===== src/rtl/hvac_pkg.sv =====
// hvac_pkg: shared types and constants for the HVAC sequencer.
//   hvac_state_t : plant state, encoded to match the external mode code
//   RGB_*        : indicator codes driven on rgb_out
//   MODE_W       : width of the mode output
//   rgb_of()     : state to indicator decode
package hvac_pkg;

  localparam int MODE_W = 2;

  typedef enum logic [MODE_W-1:0] {
    ST_IDLE    = 2'd0,
    ST_HEAT    = 2'd1,
    ST_COOL    = 2'd2,
    ST_LOCKOUT = 2'd3
  } hvac_state_t;

  localparam logic [2:0] RGB_HEAT = 3'b100;
  localparam logic [2:0] RGB_COOL = 3'b001;
  localparam logic [2:0] RGB_IDLE = 3'b010;

  function automatic logic [2:0] rgb_of(input hvac_state_t s);
    case (s)
      ST_HEAT: rgb_of = RGB_HEAT;
      ST_COOL: rgb_of = RGB_COOL;
      default: rgb_of = RGB_IDLE;
    endcase
  endfunction

endpackage


===== src/rtl/hvac_timer.sv =====
// hvac_timer: saturating cycle counter with synchronous clear and a
// terminal-count compare.
//   clk, reset_n : clock, asynchronous active-low reset
//   clr          : zero the count on this edge
//   limit        : terminal count
//   done         : count has reached (or passed) limit
// The count starts from zero after every clear and steps by one, so the
// >= compare first becomes true exactly when count == limit.
module hvac_timer #(
  parameter int W = 4
) (
  input  logic         clk,
  input  logic         reset_n,
  input  logic         clr,
  input  logic [W-1:0] limit,
  output logic         done
);

  logic [W-1:0] cnt;

  always_ff @(posedge clk or negedge reset_n) begin
    if (!reset_n)         cnt <= '0;
    else if (clr)         cnt <= '0;
    else if (cnt != '1)   cnt <= cnt + 1'b1;
  end

  assign done = (cnt >= limit);

endmodule


===== src/rtl/hvac_sequencer.sv =====
// hvac_sequencer: heating/cooling plant sequencer with hysteresis,
// minimum-run and lockout timing, and a single authoritative mode that
// drives the relays and the RGB indicator.
//   clk, reset_n          : clock, asynchronous active-low reset
//   enable                : plant allowed to run
//   temp_set/desired_temp : setpoint strobe and value
//   temp_in               : measured temperature
//   heat_on/cool_on/fan_on: relay outputs (registered)
//   rgb_out               : 100 heat, 001 cool, 010 idle/lockout
//   mode                  : current state code
// Optional: define HVAC_FAN_OVERRUN_EN to hold the fan on for FAN_OVERRUN
// cycles after the plant stops.
module hvac_sequencer
  import hvac_pkg::*;
#(
  parameter int TEMP_W      = 8,
  parameter int HYST        = 1,
  parameter int MIN_RUN     = 16,
  parameter int MIN_OFF     = 16,
  parameter int FAN_OVERRUN = 8
) (
  input  logic              clk,
  input  logic              reset_n,
  input  logic              enable,
  input  logic              temp_set,
  input  logic [TEMP_W-1:0] desired_temp,
  input  logic [TEMP_W-1:0] temp_in,
  output logic              heat_on,
  output logic              cool_on,
  output logic              fan_on,
  output logic [2:0]        rgb_out,
  output logic [MODE_W-1:0] mode
);

  localparam int RO_MAX  = (MIN_RUN > MIN_OFF) ? MIN_RUN : MIN_OFF;
  localparam int CNT_MAX = (FAN_OVERRUN > RO_MAX) ? FAN_OVERRUN : RO_MAX;
  localparam int CNT_W   = $clog2(CNT_MAX + 1);

  localparam logic [CNT_W-1:0] RUN_LIM = CNT_W'(MIN_RUN - 1);
  localparam logic [CNT_W-1:0] OFF_LIM = CNT_W'(MIN_OFF - 1);
  localparam logic [TEMP_W:0]  HYST_X  = (TEMP_W+1)'(HYST);

  hvac_state_t       state, state_nx;
  logic [TEMP_W-1:0] setpoint;
  logic              sp_valid;
  logic              cnt_done;
  logic              want_heat, want_cool;
  logic [TEMP_W:0]   sp_x, t_x;

  // One extra bit so setpoint+HYST and temp_in+HYST never wrap.
  assign sp_x      = {1'b0, setpoint};
  assign t_x       = {1'b0, temp_in};
  assign want_heat = sp_valid && enable && ((t_x + HYST_X) < sp_x);
  assign want_cool = sp_valid && enable && (t_x > (sp_x + HYST_X));

  // Residency counter; cleared on every state change so it counts cycles
  // spent in the current state.
  hvac_timer #(.W(CNT_W)) u_state_timer (
    .clk     (clk),
    .reset_n (reset_n),
    .clr     (state_nx != state),
    .limit   ((state == ST_LOCKOUT) ? OFF_LIM : RUN_LIM),
    .done    (cnt_done)
  );

  always_comb begin
    state_nx = state;
    case (state)
      ST_IDLE: begin
        if (want_heat)      state_nx = ST_HEAT;
        else if (want_cool) state_nx = ST_COOL;
      end
      ST_HEAT: begin
        // Disable bypasses minimum run; reversal always goes via lockout.
        if (!enable)                              state_nx = ST_LOCKOUT;
        else if ((temp_in >= setpoint) && cnt_done) state_nx = ST_LOCKOUT;
      end
      ST_COOL: begin
        if (!enable)                              state_nx = ST_LOCKOUT;
        else if ((temp_in <= setpoint) && cnt_done) state_nx = ST_LOCKOUT;
      end
      ST_LOCKOUT: if (cnt_done) state_nx = ST_IDLE;
      default: state_nx = ST_IDLE;
    endcase
  end

`ifdef HVAC_FAN_OVERRUN_EN
  localparam logic [CNT_W-1:0] FAN_LIM = CNT_W'(FAN_OVERRUN - 1);
  logic plant_cur, plant_nx, fan_done;
  assign plant_cur = (state == ST_HEAT) || (state == ST_COOL);
  assign plant_nx  = (state_nx == ST_HEAT) || (state_nx == ST_COOL);

  // Held at zero while the plant runs; counts the overrun once it stops.
  hvac_timer #(.W(CNT_W)) u_fan_timer (
    .clk     (clk),
    .reset_n (reset_n),
    .clr     (plant_cur),
    .limit   (FAN_LIM),
    .done    (fan_done)
  );
`endif

  // Outputs are registered from the next state so they always equal a
  // decode of the state register without any combinational relay path.
  always_ff @(posedge clk or negedge reset_n) begin
    if (!reset_n) begin
      state    <= ST_IDLE;
      setpoint <= '0;
      sp_valid <= 1'b0;
      heat_on  <= 1'b0;
      cool_on  <= 1'b0;
      fan_on   <= 1'b0;
      rgb_out  <= RGB_IDLE;
      mode     <= ST_IDLE;
    end else begin
      state <= state_nx;
      if (temp_set) begin
        setpoint <= desired_temp;
        sp_valid <= 1'b1;
      end
      heat_on <= (state_nx == ST_HEAT);
      cool_on <= (state_nx == ST_COOL);
`ifdef HVAC_FAN_OVERRUN_EN
      // Stay on through the exit edge, then until the overrun expires.
      fan_on  <= plant_nx | (fan_on & (plant_cur | !fan_done));
`else
      fan_on  <= (state_nx == ST_HEAT) || (state_nx == ST_COOL);
`endif
      rgb_out <= rgb_of(state_nx);
      mode    <= state_nx;
    end
  end

endmodule


===== config.mk =====
export PLATFORM = ihp-sg13g2
export DESIGN_NAME = hvac_sequencer
export DESIGN_NICKNAME = d
export VERILOG_FILES = /design/src/rtl/hvac_pkg.sv /design/src/rtl/hvac_timer.sv /design/src/rtl/hvac_sequencer.sv
export SDC_FILE = /design/constraint.sdc
export NUM_CORES = 1
export LEC_CHECK = 0
export ABC_AREA = 1
export BUFFER_PORTS_ARGS = -buffer_cell sg13g2_buf_2
export CORE_MARGIN = 30
export CORE_UTILIZATION = 30
export DETAILED_ROUTE_END_ITERATION = 7
export GPL_TIMING_DRIVEN = 0
export PLACE_DENSITY_LB_ADDON = 0.25
export SLEW_MARGIN = 0
export SYNTH_ARGS = -nofsm -noshare
export SYNTH_HDL_FRONTEND = slang
export SYNTH_HIERARCHICAL = 1
export SYNTH_SLANG_ARGS = --single-unit

===== constraint.sdc =====
create_clock -name clk -period 1.8 [get_ports clk]
set_input_delay 0.18 -clock clk [delete_from_list [all_inputs] [get_ports clk]]
set_output_delay 0.18 -clock clk [all_outputs]
set_load 0.05 [all_outputs]

==> key figures, run 1 <==
Logic synthesis
  – Sequential area share after synthesis: 34.7%
  – Post-synth top area cell: dfrbpq_1
  – Ys flop type: dfrbpq_1
  – Synth warn: 4
  – Synth cell types: 27
  – Avg Cell Area, Syn: 11.3 µm²
  – Gate count after technology mapping: 250
  – Synth top area share: 34.7%
  – Complex-gate fraction of the synthesized area: 15.7%
  – Simple-Gate Fraction of Synth Area: 39.9%
  – Post-synthesis mux area share: 0%
  – XOR/XNOR Fraction of Synth Area: 1.03%
  – Synth top area cells: dfrbpq_1, nand2_1, o21ai_1
  – Yosys reg bits: 20
  – Synthesized area: 2830 µm²
  – Largest family of logic cells by synthesized area: simple AND/OR/NAND/NOR gates

Routing
  – Final wirelength: approximately 5800 µm
  – 1st-iter DRT viols: 41
  – DR pass1 iterations: 4
  – Post-route DRC: 0
  – Metal3 wire len: 2760 µm
  – Routed Metal4 length: ~58 µm
  – Remaining antenna violation count: 0
  – Via count: 1581
  – Routed vias/inst: 5.25
  – Highest routed layer: Metal4
  – Wl on Metal2: about 3000 µm
  – WL/cell: 19.3 µm

Power and ir drop
  – Power Density: 470 nW/µm²
  – Leak Pwr: 0.368 µW
  – Peak supply drop: between 0.006 and 0.007 V
  – Total Power: 1570 µW

Critical path
  – WP data arrival: 1.80 ns
  – Crit end category: register
  – Critical path fanouts, max: 4
  – WP data required: 1.86 ns
  – CP Launch Type: register
  – Path type of the worst setup path: reg2reg

Floorplanning
  – # Taps: 0
  – Die Wd: roughly 160 µm
  – DIE HEIGHT: 157 µm
  – Die ar.: about 25000 µm²
  – Initial Utilization: 31.0%
  – Io pins: 28
  – Num rows: 25
  – Core Footprint: a little over 9000 µm²

Placed design
  – GP Congestion: 0.495
  – Setup WS pre-CTS: -0.201 ns
  – I/O Buffers: 25
  – Placed Cells: 286
  – Detailed placer's ending HPWL: 4790 µm

STA
  – Final setup margin: 0.0646 ns
  – RSZ-0062 raised after global routing: yes
  – Worst clock skew: ~0.0024 ns
  – Max Fclk: 0.576 GHz
  – WHS: between 0.15 and 0.2 ns
  – Tcrit/Tclk final: 96.4%
  – Worst-Margin Slew: roughly 0.23 ns
  – Fin crit period: 1.74 ns
  – Final setup violation count: 0
  – Final Max Slew Viols: 0
  – Final hold violations: 0
  – Max-fanout violation count: 0
  – Max-slew headroom: 90.9%

Finish
  – Cell Count, Final, Fillers Out: 301
  – Synth-to-layout area growth: 18.3%
  – # diodes: 0
  – Most frequent cells in the layout: nand2_1, inv_1, buf_2
  – Final core occ: 36.7%
  – Filler cells: approximately 640
  – Layout cell share with drive strength beyond 1: 20.3%
  – Final net count: 323
  – Commonest non-fill, non-tap cell in the layout: nand2_1

Clocking
  – Worst-Skew Late Latency: about 0.19 ns
  – H-Tree Depth: 2
  – CTS buffer count: 5
  – Clk pin slew, worst setup/hold paths: 0.04 ns
  – Root buffer cell: buf_4
  – CTS max path bufs: 2
  – CTS tree: built
  – Sink Count: 20

Global route
  – First-pass GRT wire length: 9130 µm
  – Overall routing resource usage: roughly 3.3%
  – Vias in the first global route: 1577
  – Initial antenna violation count: 0
  – Largest net degree at the start of global routing: 9
  – Total gr overflow: 0

Job
  – Max-Cap Viols: 0

Hold path
  – Class of the worst hold path: in2reg

Status
  – Status: completed
-- worst paths after layout --
path / startpoint / end / cells past startpoint / slack (ns)
worst max-delay path: setpoint[1]$_DFFE_PN0P_ / u_state_timer/cnt[0]$_DFFE_PN0P_ / 18 / 0.06
worst min-delay path: desired_temp[6] / setpoint[6]$_DFFE_PN0P_ / 3 / 0.15
worst max register to register: setpoint[1]$_DFFE_PN0P_ / u_state_timer/cnt[0]$_DFFE_PN0P_ / 18 / 0.06
worst min register to register: sp_valid$_DFFE_PN0P_ / sp_valid$_DFFE_PN0P_ / 1 / 0.31
max in group asynchronous: reset_n / setpoint[4]$_DFFE_PN0P_ / 3 / 1.08
min in group asynchronous: reset_n / u_state_timer/cnt[4]$_DFFE_PN0P_ / 1 / 0.17
-- where the power goes --
part / switching (µW) / internal, µW / total [µW]
clock network: 95.1 / 102 / 197
registers: 50.4 / 747 / 798
logic: 376 / 200 / 576
-- critical path, stage by stage (launching register included) --
cell and delay [ns]:
dfrbpq_2 0.20, nand2_2 0.08, nor3_2 0.10, nand4_1 0.19, buf_1 0.14, a21oi_1 0.11
nand2b_2 0.11, nor2b_2 0.04, nand2_1 0.04, nand2b_1 0.06, nand2_1 0.05, nand2_2 0.06
nand2_2 0.04, nand2_2 0.05, nand2b_1 0.05, nand2_2 0.07, inv_4 0.04, nand3_1 0.13
o21ai_1 0.07
-- per-stage QoR --
stage	instance area (µm²)	setup TNS, ns
6_report	3340	0
5_1_grt	3340	-0.259
4_1_cts	3260	0
3_5_place_dp	3130	-0.668
3_3_place_gp	3100	-0.630
2_1_floorplan	2870	0
-- cells by family after synthesis --
| logic type | count (synthesis) |
|---|---|
| AND/OR/NAND/NOR | 140 |
| AO/OA/AOI/OAI | 46 |
| buffers and inverters | 40 |
| flip-flops | 20 |
| XOR/XNOR | 2 |
| other | 2 |
-- layout make-up --
class / count / area, µm² / area share [%]
Inverter: 35 / 209 / 6.24
Timing Repair Buffer: 40 / 337 / 10.1
Sequential cell: 20 / 987 / 29.5
Buffer: 5 / 38.1 / 1.14
Multi-Input combinational cell: 188 / 1640 / 49.1
Clock buffer: 5 / 72.6 / 2.17
Tie cell: 8 / 58.1 / 1.74
-- sequential cells by signal, summed over array words and instances (netlist names) --
| name | cells |
|---|---|
| fan_on | 1 |
| setpoint | 8 |
| u_state_timer/cnt | 5 |
| rgb_out | 3 |
| sp_valid | 1 |
| state | 2 |
-- Yosys cell counts, types with 2 or more instances --
cell	count
xnor2_1	2
nor2_2	2
nand2_2	4
nand3_1	18
o21ai_1	21
nor2b_1	5
dfrbpq_1	20
buf_1	4
nand2_1	77
a22oi_1	6
nor2_1	20
a21oi_1	16
inv_1	33
nand2b_1	5
inv_2	2
a21oi_2	2
nor3_1	2
nand4_1	2
-- timing repair --
action / 4_1_cts / 5_1_grt
setup endpoints to repair: 4 / 4
pin swaps: 3 / 7
setup buffers: 6 / 4
hold buffers: 0 / 0
cloned: 0 / 0
gates resized for setup: 6 / 14
endpoints found under the hold margin: 0 / 0
-- layer usage --
metal	vias to the layer above	global-route usage (%)
Metal2	658	7.84
Metal5	-	0
Metal1	908	-
Metal3	15	5.53
Metal4	0	0
Note: power is estimated with default switching activity, not from simulation.
==> run 2, diff against run 1 <==
--- a/config.mk
+++ b/config.mk
@@ -14,2 +14,4 @@
 export PLACE_DENSITY_LB_ADDON = 0.25
+export RECOVER_POWER = 50
+export SETUP_SLACK_MARGIN = 0.05
 export SLEW_MARGIN = 0
==> constraint.sdc (replaced) <==
create_clock -name clk -period 1.8 [get_ports clk]
set_input_delay 0.09 -clock clk [delete_from_list [all_inputs] [get_ports clk]]
set_output_delay 0.09 -clock clk [all_outputs]
set_load 0.05 [all_outputs]
==> key figures, run 2 (synthesis results as in run 1) <==
Status
  – Status: completed

Clocking
  – CTS buffer count: 5
  – H-Tree Depth: 2
  – CTS tree: built
  – Root buffer cell: buf_4
  – Clk pin slew, worst setup/hold paths: 0.04 ns
  – Hold-fix buffer count after cts: 0
  – Sink Count: 20
  – CTS max path bufs: 2
  – Worst-Skew Late Latency: 0.19 ns

Critical path
  – Critical path fanouts, max: 4
  – CP Cell Sequence: nand2_2, nor3_2, nand4_1, buf_1, a21oi_1, nand2b_2, nor2b_2, nand2_1, nand2b_1, nand2_1, nand2_2, nand2_2, nand2_2, nand2b_1, nand2_2, inv_4, nand3_1, o21ai_1
  – Top Family by Delay on Critical Path: simple AND/OR/NAND/NOR gates
  – Reg2reg path depth: 18
  – Worst path depth: 18
  – CP Launch Type: register
  – WP data required: 1.86 ns
  – Path type of the worst setup path: reg2reg
  – Worst path slowest cell: dfrbpq_2
  – CP most frequent cell: nand2_2
  – WP buf/inv: 2
  – Reg2reg start: setpoint[1]$_DFFE_PN0P_
  – Slowest stage delay, CP: roughly 0.20 ns
  – Crit end category: register
  – R2r setup slk: about 0.072 ns
  – WP data arrival: 1.79 ns
  – Worst r2r dst: u_state_timer/cnt[0]$_DFFE_PN0P_

Floorplanning
  – Die Wd: 157 µm
  – Initial Utilization: 31.0%
  – DIE HEIGHT: 157 µm
  – Io pins: 28
  – # Taps: 0
  – Core Footprint: 9120 µm²
  – Num rows: 25
  – Die ar.: between 20000 and 25000 µm²

Power and ir drop
  – Sequential share of power: between 50% and 60%
  – Logic pwr share: 37.1%
  – Internal: 1050 µW
  – Sw power: around 530 µW
  – Power Density: 472 nW/µm²
  – Peak supply drop: ~0.0063 V
  – Power share of the clock group: 12.5%
  – Leak Pwr: 0.367 µW
  – Sw frac: 33.4%

Hold path
  – WHS Path Cells: 3
  – Hold endpoint: setpoint[6]$_DFFE_PN0P_
  – Class of the worst hold path: in2reg
  – Hold Path Origin: desired_temp[6]

Placed design
  – I/O Buffers: 25
  – Setup WS pre-CTS: -0.201 ns
  – GP Congestion: ~0.50
  – Detailed placer's ending HPWL: 4790 µm

Finish
  – Max reg flops: 8
  – Filler cells: 641
  – Synth-to-layout area growth: 18.5%
  – Commonest non-fill, non-tap cell in the layout: nand2_1
  – Register area: 987 µm²
  – Largest registers: setpoint (8), u_state_timer/cnt (5), rgb_out (3)
  – Most flop-heavy register: setpoint
  – Multi-input gate area: roughly 1600 µm²
  – # diodes: 0
  – Most frequent cells in the layout: nand2_1, inv_1, buf_2
  – Layout cell share with drive strength beyond 1: 19.9%
  – Final net count: 324

STA
  – Final hold violations: 0
  – Final Max Slew Viols: 0
  – WHS: 0.0650 ns
  – Max Fclk: 0.579 GHz
  – Worst-Margin Slew: between 0.2 and 0.25 ns
  – Fin crit period: ~1.7 ns
  – Setup_tns: 0 ns
  – RSZ-0062 raised after global routing: yes
  – Worst clock skew: between 0.002 and 0.003 ns
  – Final setup margin: roughly 0.072 ns
  – Tcrit/Tclk final: 96.0%
  – Max-fanout violation count: 0
  – Final setup violation count: 0
  – Max-slew headroom: 90.9%

Job
  – Max-Cap Viols: 0

Routing
  – Final wirelength: 5830 µm
  – WL/cell: 19.3 µm
  – 1st-iter DRT viols: 51
  – Remaining antenna violation count: 0
  – DR pass1 iterations: 4
  – Via count: 1586
  – Post-route DRC: 0
  – Routed vias/inst: 5.25

Global route
  – Vias in the first global route: around 1600
  – Initial antenna violation count: 0
  – Largest net degree at the start of global routing: 9
  – Overall routing resource usage: 3.28%
  – First-pass GRT wire length: 9130 µm
  – Total gr overflow: 0
-- run 2: cell count changes in the layout (fill, tap and decap cells not counted), sizes merged --
| cell | delta |
|---|---|
| buf | +1 |
-- run 2: metrics by stage --
stage / cells / instance area (µm²) / util, % / total power (µW)
final: 302 / 3350 / 36.8 / 1580
after global routing: 302 / 3350 / 36.8 / 1670
after CTS: 298 / 3280 / 35.9 / 1560
after detailed placement: 286 / 3130 / 34.4 / 1340
after global placement: 281 / 3100 / 34.0 / 1330
after floorplan: 256 / 2870 / - / 1190
-- run 2: how the worst max path moves through the flow --
stage,start,endpoint,slack [ns]
floorplan,setpoint[0]$_DFFE_PN0P_,u_state_timer/cnt[0]$_DFFE_PN0P_,0.11
global placement,setpoint[2]$_DFFE_PN0P_,u_state_timer/cnt[0]$_DFFE_PN0P_,-0.19
detailed placement,setpoint[2]$_DFFE_PN0P_,u_state_timer/cnt[0]$_DFFE_PN0P_,-0.20
CTS,setpoint[1]$_DFFE_PN0P_,u_state_timer/cnt[0]$_DFFE_PN0P_,0.06
global route,setpoint[1]$_DFFE_PN0P_,u_state_timer/cnt[0]$_DFFE_PN0P_,-0.09
finish,setpoint[1]$_DFFE_PN0P_,u_state_timer/cnt[0]$_DFFE_PN0P_,0.07
-- run 2: power by group through the flow --
| stage | clock network (µW) | registers [µW] | logic (µW) |
|---|---|---|---|
| 3_3_place_gp | 0 | 805 | 529 |
| 2_1_floorplan | 0 | 866 | 322 |
| 3_5_place_dp | 0 | 804 | 537 |
| 4_1_cts | 202 | 797 | 565 |
| 6_report | 198 | 798 | 587 |
| 5_1_grt | 215 | 805 | 652 |
-- run 2: final cells by class --
class | instances | share of cell area (%)
Multi-Input combinational cell | 188 | 49.1
Sequential cell | 20 | 29.5
Clock buffer | 5 | 2.17
Inverter | 35 | 6.23
Timing Repair Buffer | 41 | 10.2
Tie cell | 8 | 1.73
Buffer | 5 | 1.14
-- run 2: timing repair --
item                                   in CTS  in global routing
endpoints found under the hold margin       0                  0
setup buffers                               7                  4
resized for setup                           8                 13
setup endpoints to repair                   5                  5
gates cloned                                0                  0
pin swaps                                   4                  6
-- run 2: worst register-to-register path, stage by stage, from the launching register on --
cell	delay [ns]
dfrbpq_2	0.20
nand2_2	0.08
nor3_2	0.10
nand4_1	0.19
buf_1	0.14
a21oi_1	0.11
nand2b_2	0.11
nor2b_2	0.04
nand2_1	0.04
nand2b_1	0.06
nand2_1	0.05
nand2_2	0.06
nand2_2	0.04
nand2_2	0.05
nand2b_1	0.05
nand2_2	0.07
inv_4	0.04
nand3_1	0.13
o21ai_1	0.07
-- run 2: layer usage --
| layer | up-vias | GRT usage [%] | wire length (µm) |
|---|---|---|---|
| Metal1 | 910 | - | - |
| Metal2 | 663 | 7.84 | 3010 |
| Metal3 | 13 | 5.53 | 2770 |
| Metal4 | 0 | 0 | 42 |
| Metal5 | - | 0 | 0 |
==> run 3, diff against run 2 <==
Settings changed: CTS_BUF_LIST set to sg13g2_buf_4 sg13g2_buf_8, SYNTH_HIERARCHICAL 1 to not set, TNS_END_PERCENT set to 30.
==> key figures, run 3 <==
STA
  – Worst-Margin Slew: 0.220 ns
  – Max Fclk: 0.656 GHz
  – Setup_tns: 0 ns
  – Final Max Slew Viols: 0
  – Fin crit period: roughly 1.5 ns
  – Final setup violation count: 0
  – Tcrit/Tclk final: a little over four fifths
  – Max-slew headroom: 91.2%
  – Max-fanout violation count: 0
  – Worst clock skew: 0.00128 ns
  – Final hold violations: 0
  – RSZ-0062 raised after global routing: no

Logic synthesis
  – Synth cell types: 25
  – Largest family of logic cells by synthesized area: simple AND/OR/NAND/NOR gates
  – Complex-gate fraction of the synthesized area: a little over an eighth
  – Post-synthesis mux area share: 0%
  – XOR/XNOR Fraction of Synth Area: between 5 and 6%
  – Sequential area share after synthesis: 38.4%
  – Post-synth top area cell: dfrbpq_1
  – Synth top area share: 38.4%
  – Synth warn: 1
  – Ys flop type: dfrbpq_1
  – Most frequent cell after synthesis: nand2_1
  – Avg Cell Area, Syn: 12.4 µm²
  – Syn nets: 225
  – Synth top area cells: dfrbpq_1, nand2_1, inv_1
  – Yosys reg bits: 20
  – Synthesized area: 2550 µm²
  – Gate count after technology mapping: 205
  – Simple-Gate Fraction of Synth Area: a little over a third
  – Top cells by count, synth: nand2_1, inv_1, dfrbpq_1

Clocking
  – Sink Count: 20
  – CTS buffer count: 5
  – Clk pin slew, worst setup/hold paths: roughly 0.04 ns
  – Worst-Skew Late Latency: 0.19 ns
  – CTS tree: built
  – CTS max path bufs: 2
  – Hold-fix buffer count after cts: 0
  – Root buffer cell: buf_4
  – H-Tree Depth: 2

Status
  – Status: completed

Critical path
  – Slowest stage delay, CP: 0.22 ns
  – Worst path slowest cell: dfrbpq_1
  – WP buf/inv: 2
  – CP Cell Sequence: nand2_2, nor2b_2, nand3_1, buf_4, nor2_2, nand2_2, xnor2_1, a22oi_1, nand2_1, nand2_1, nand2_1, nand2_2, nand2_2, nand2_2, buf_4, xnor2_1
  – WP data required: 1.86 ns
  – Crit end category: register
  – WP data arrival: 1.59 ns
  – CP most frequent cell: nand2_2
  – Critical path fanouts, max: 5
  – Top Family by Delay on Critical Path: simple AND/OR/NAND/NOR gates
  – Path type of the worst setup path: reg2reg
  – CP Launch Type: register

Routing
  – WL/cell: 20.2 µm
  – 1st-iter DRT viols: 36
  – Post-route DRC: 0
  – Routed vias/inst: 5.27
  – Final wirelength: 4890 µm
  – Via count: 1275
  – DR pass1 iterations: 4
  – Remaining antenna violation count: 0

Floorplanning
  – DIE HEIGHT: 152 µm
  – Die ar.: 23200 µm²
  – Core Footprint: approximately 8300 µm²
  – # Taps: 0
  – Num rows: 24
  – Die Wd: ~150 µm
  – Io pins: 28
  – Initial Utilization: 30.7%

Finish
  – Most frequent cells in the layout: nand2_1, inv_1, buf_2
  – Commonest non-fill, non-tap cell in the layout: nand2_1
  – Design area: ~2900 µm²
  – Filler cells: 584
  – Max reg flops: 8
  – # diodes: 0
  – Layout cell share with drive strength beyond 1: 19.8%
  – Largest registers: setpoint (8), u_state_timer.cnt (5)
  – Final net count: 264
  – Synth-to-layout area growth: 14.4%
  – Most flop-heavy register: setpoint
  – Multi-input gate area: approximately 1400 µm²
  – Register area: between 900 and 1000 µm²

Power and ir drop
  – Peak supply drop: 0.0138 V
  – Power Density: slightly above 500 nW/µm²
  – Total Power: 1480 µW
  – Leak Pwr: 0.343 µW

Job
  – Max-Cap Viols: 0

Global route
  – Overall routing resource usage: 2.93%
  – Total gr overflow: 0
  – First-pass GRT wire length: 7730 µm
  – Vias in the first global route: 1367
  – Largest net degree at the start of global routing: 9
  – Initial antenna violation count: 0

Placed design
  – GP Congestion: 0.486
  – DP Area: 2820 µm²
  – I/O Buffers: 26
  – Detailed placer's ending HPWL: between 4000 and 5000 µm

Hold path
  – Class of the worst hold path: in2reg
run 3: cell types whose count changed in the layout (fill, tap and decap cells not counted), moves of 3 or more:
cell      previous run  this run
a21oi_1             15         7
xnor2_1              2         9
buf_1               21         9
dfrbpq_2             4         1
inv_4                3         0
a22oi_1              6         9
tiehi                7         0
o21ai_1             21        15
nand3_1             18         9
nand2_1             69        51
nand2_2             12         8
dfrbpq_1            16        19
inv_1               31        26
run 3: path summary, 6_finish.rpt:
kind | startpoint | endpoint | slack, ns | cells after the start
min reg2reg | sp_valid$_DFFE_PN0P_ | sp_valid$_DFFE_PN0P_ | 0.31 | 1
max | setpoint[1]$_DFFE_PN0P_ | rgb_out[1]$_DFF_PN1_ | 0.28 | 16
max reg2reg | setpoint[1]$_DFFE_PN0P_ | rgb_out[1]$_DFF_PN1_ | 0.28 | 16
min in group asynchronous | reset_n | u_state_timer.cnt[3]$_DFFE_PN0P_ | 0.25 | 2
max in group asynchronous | reset_n | fan_on$_DFF_PN0_ | 1.42 | 2
min | desired_temp[6] | setpoint[6]$_DFFE_PN0P_ | 0.06 | 3
run 3: layout make-up:
class,instances,share of cell area [%]
Buffer,5,1.31
Timing Repair Buffer,32,10.0
Multi-Input combinational cell,154,47.7
Inverter,26,4.85
Sequential cell,20,33.6
Clock buffer,5,2.49
run 3: report_power, final:
group          internal [µW]  switching (µW)
sequential               746            44.1
clock                    102            93.7
combinational            189             300
total                   1040             438
run 3: what timing repair did:
item	4_1_cts	5_1_grt
endpoints found under the setup margin	0	8
gates resized for setup	0	1
setup buffers	0	2
run 3: metal layers:
metal | track usage (%) | up-vias | wire (µm)
Metal1 | - | 742 | -
Metal2 | 6.75 | 527 | 2520
Metal3 | 5.12 | 6 | 2360
Metal4 | 0 | 0 | 9
Metal5 | 0 | - | 0
run 3: through the flow:
step / hold WS (ns) / instances / utilization, % / setup WS (ns)
floorplan: 0.186 / 205 / - / 0.394
global placement: 0.253 / 231 / 33.5 / 0.173
detailed placement: 0.255 / 235 / 33.9 / 0.167
CTS: 0.0543 / 240 / 34.7 / 0.144
global route: 0.0542 / 242 / 35.1 / 0.117
finish: 0.0605 / 242 / 35.1 / 0.275
run 3: kinds of logic after synthesis:
logic type / after synthesis
AND/OR/NAND/NOR: 110
XOR/XNOR: 10
AO/OA/AOI/OAI: 34
buffers and inverters: 31
flip-flops: 20
run 3: worst min-delay path, stage by stage:
cell	delay [ns]
buf_2	0.06
nand2_1	0.03
o21ai_1	0.04
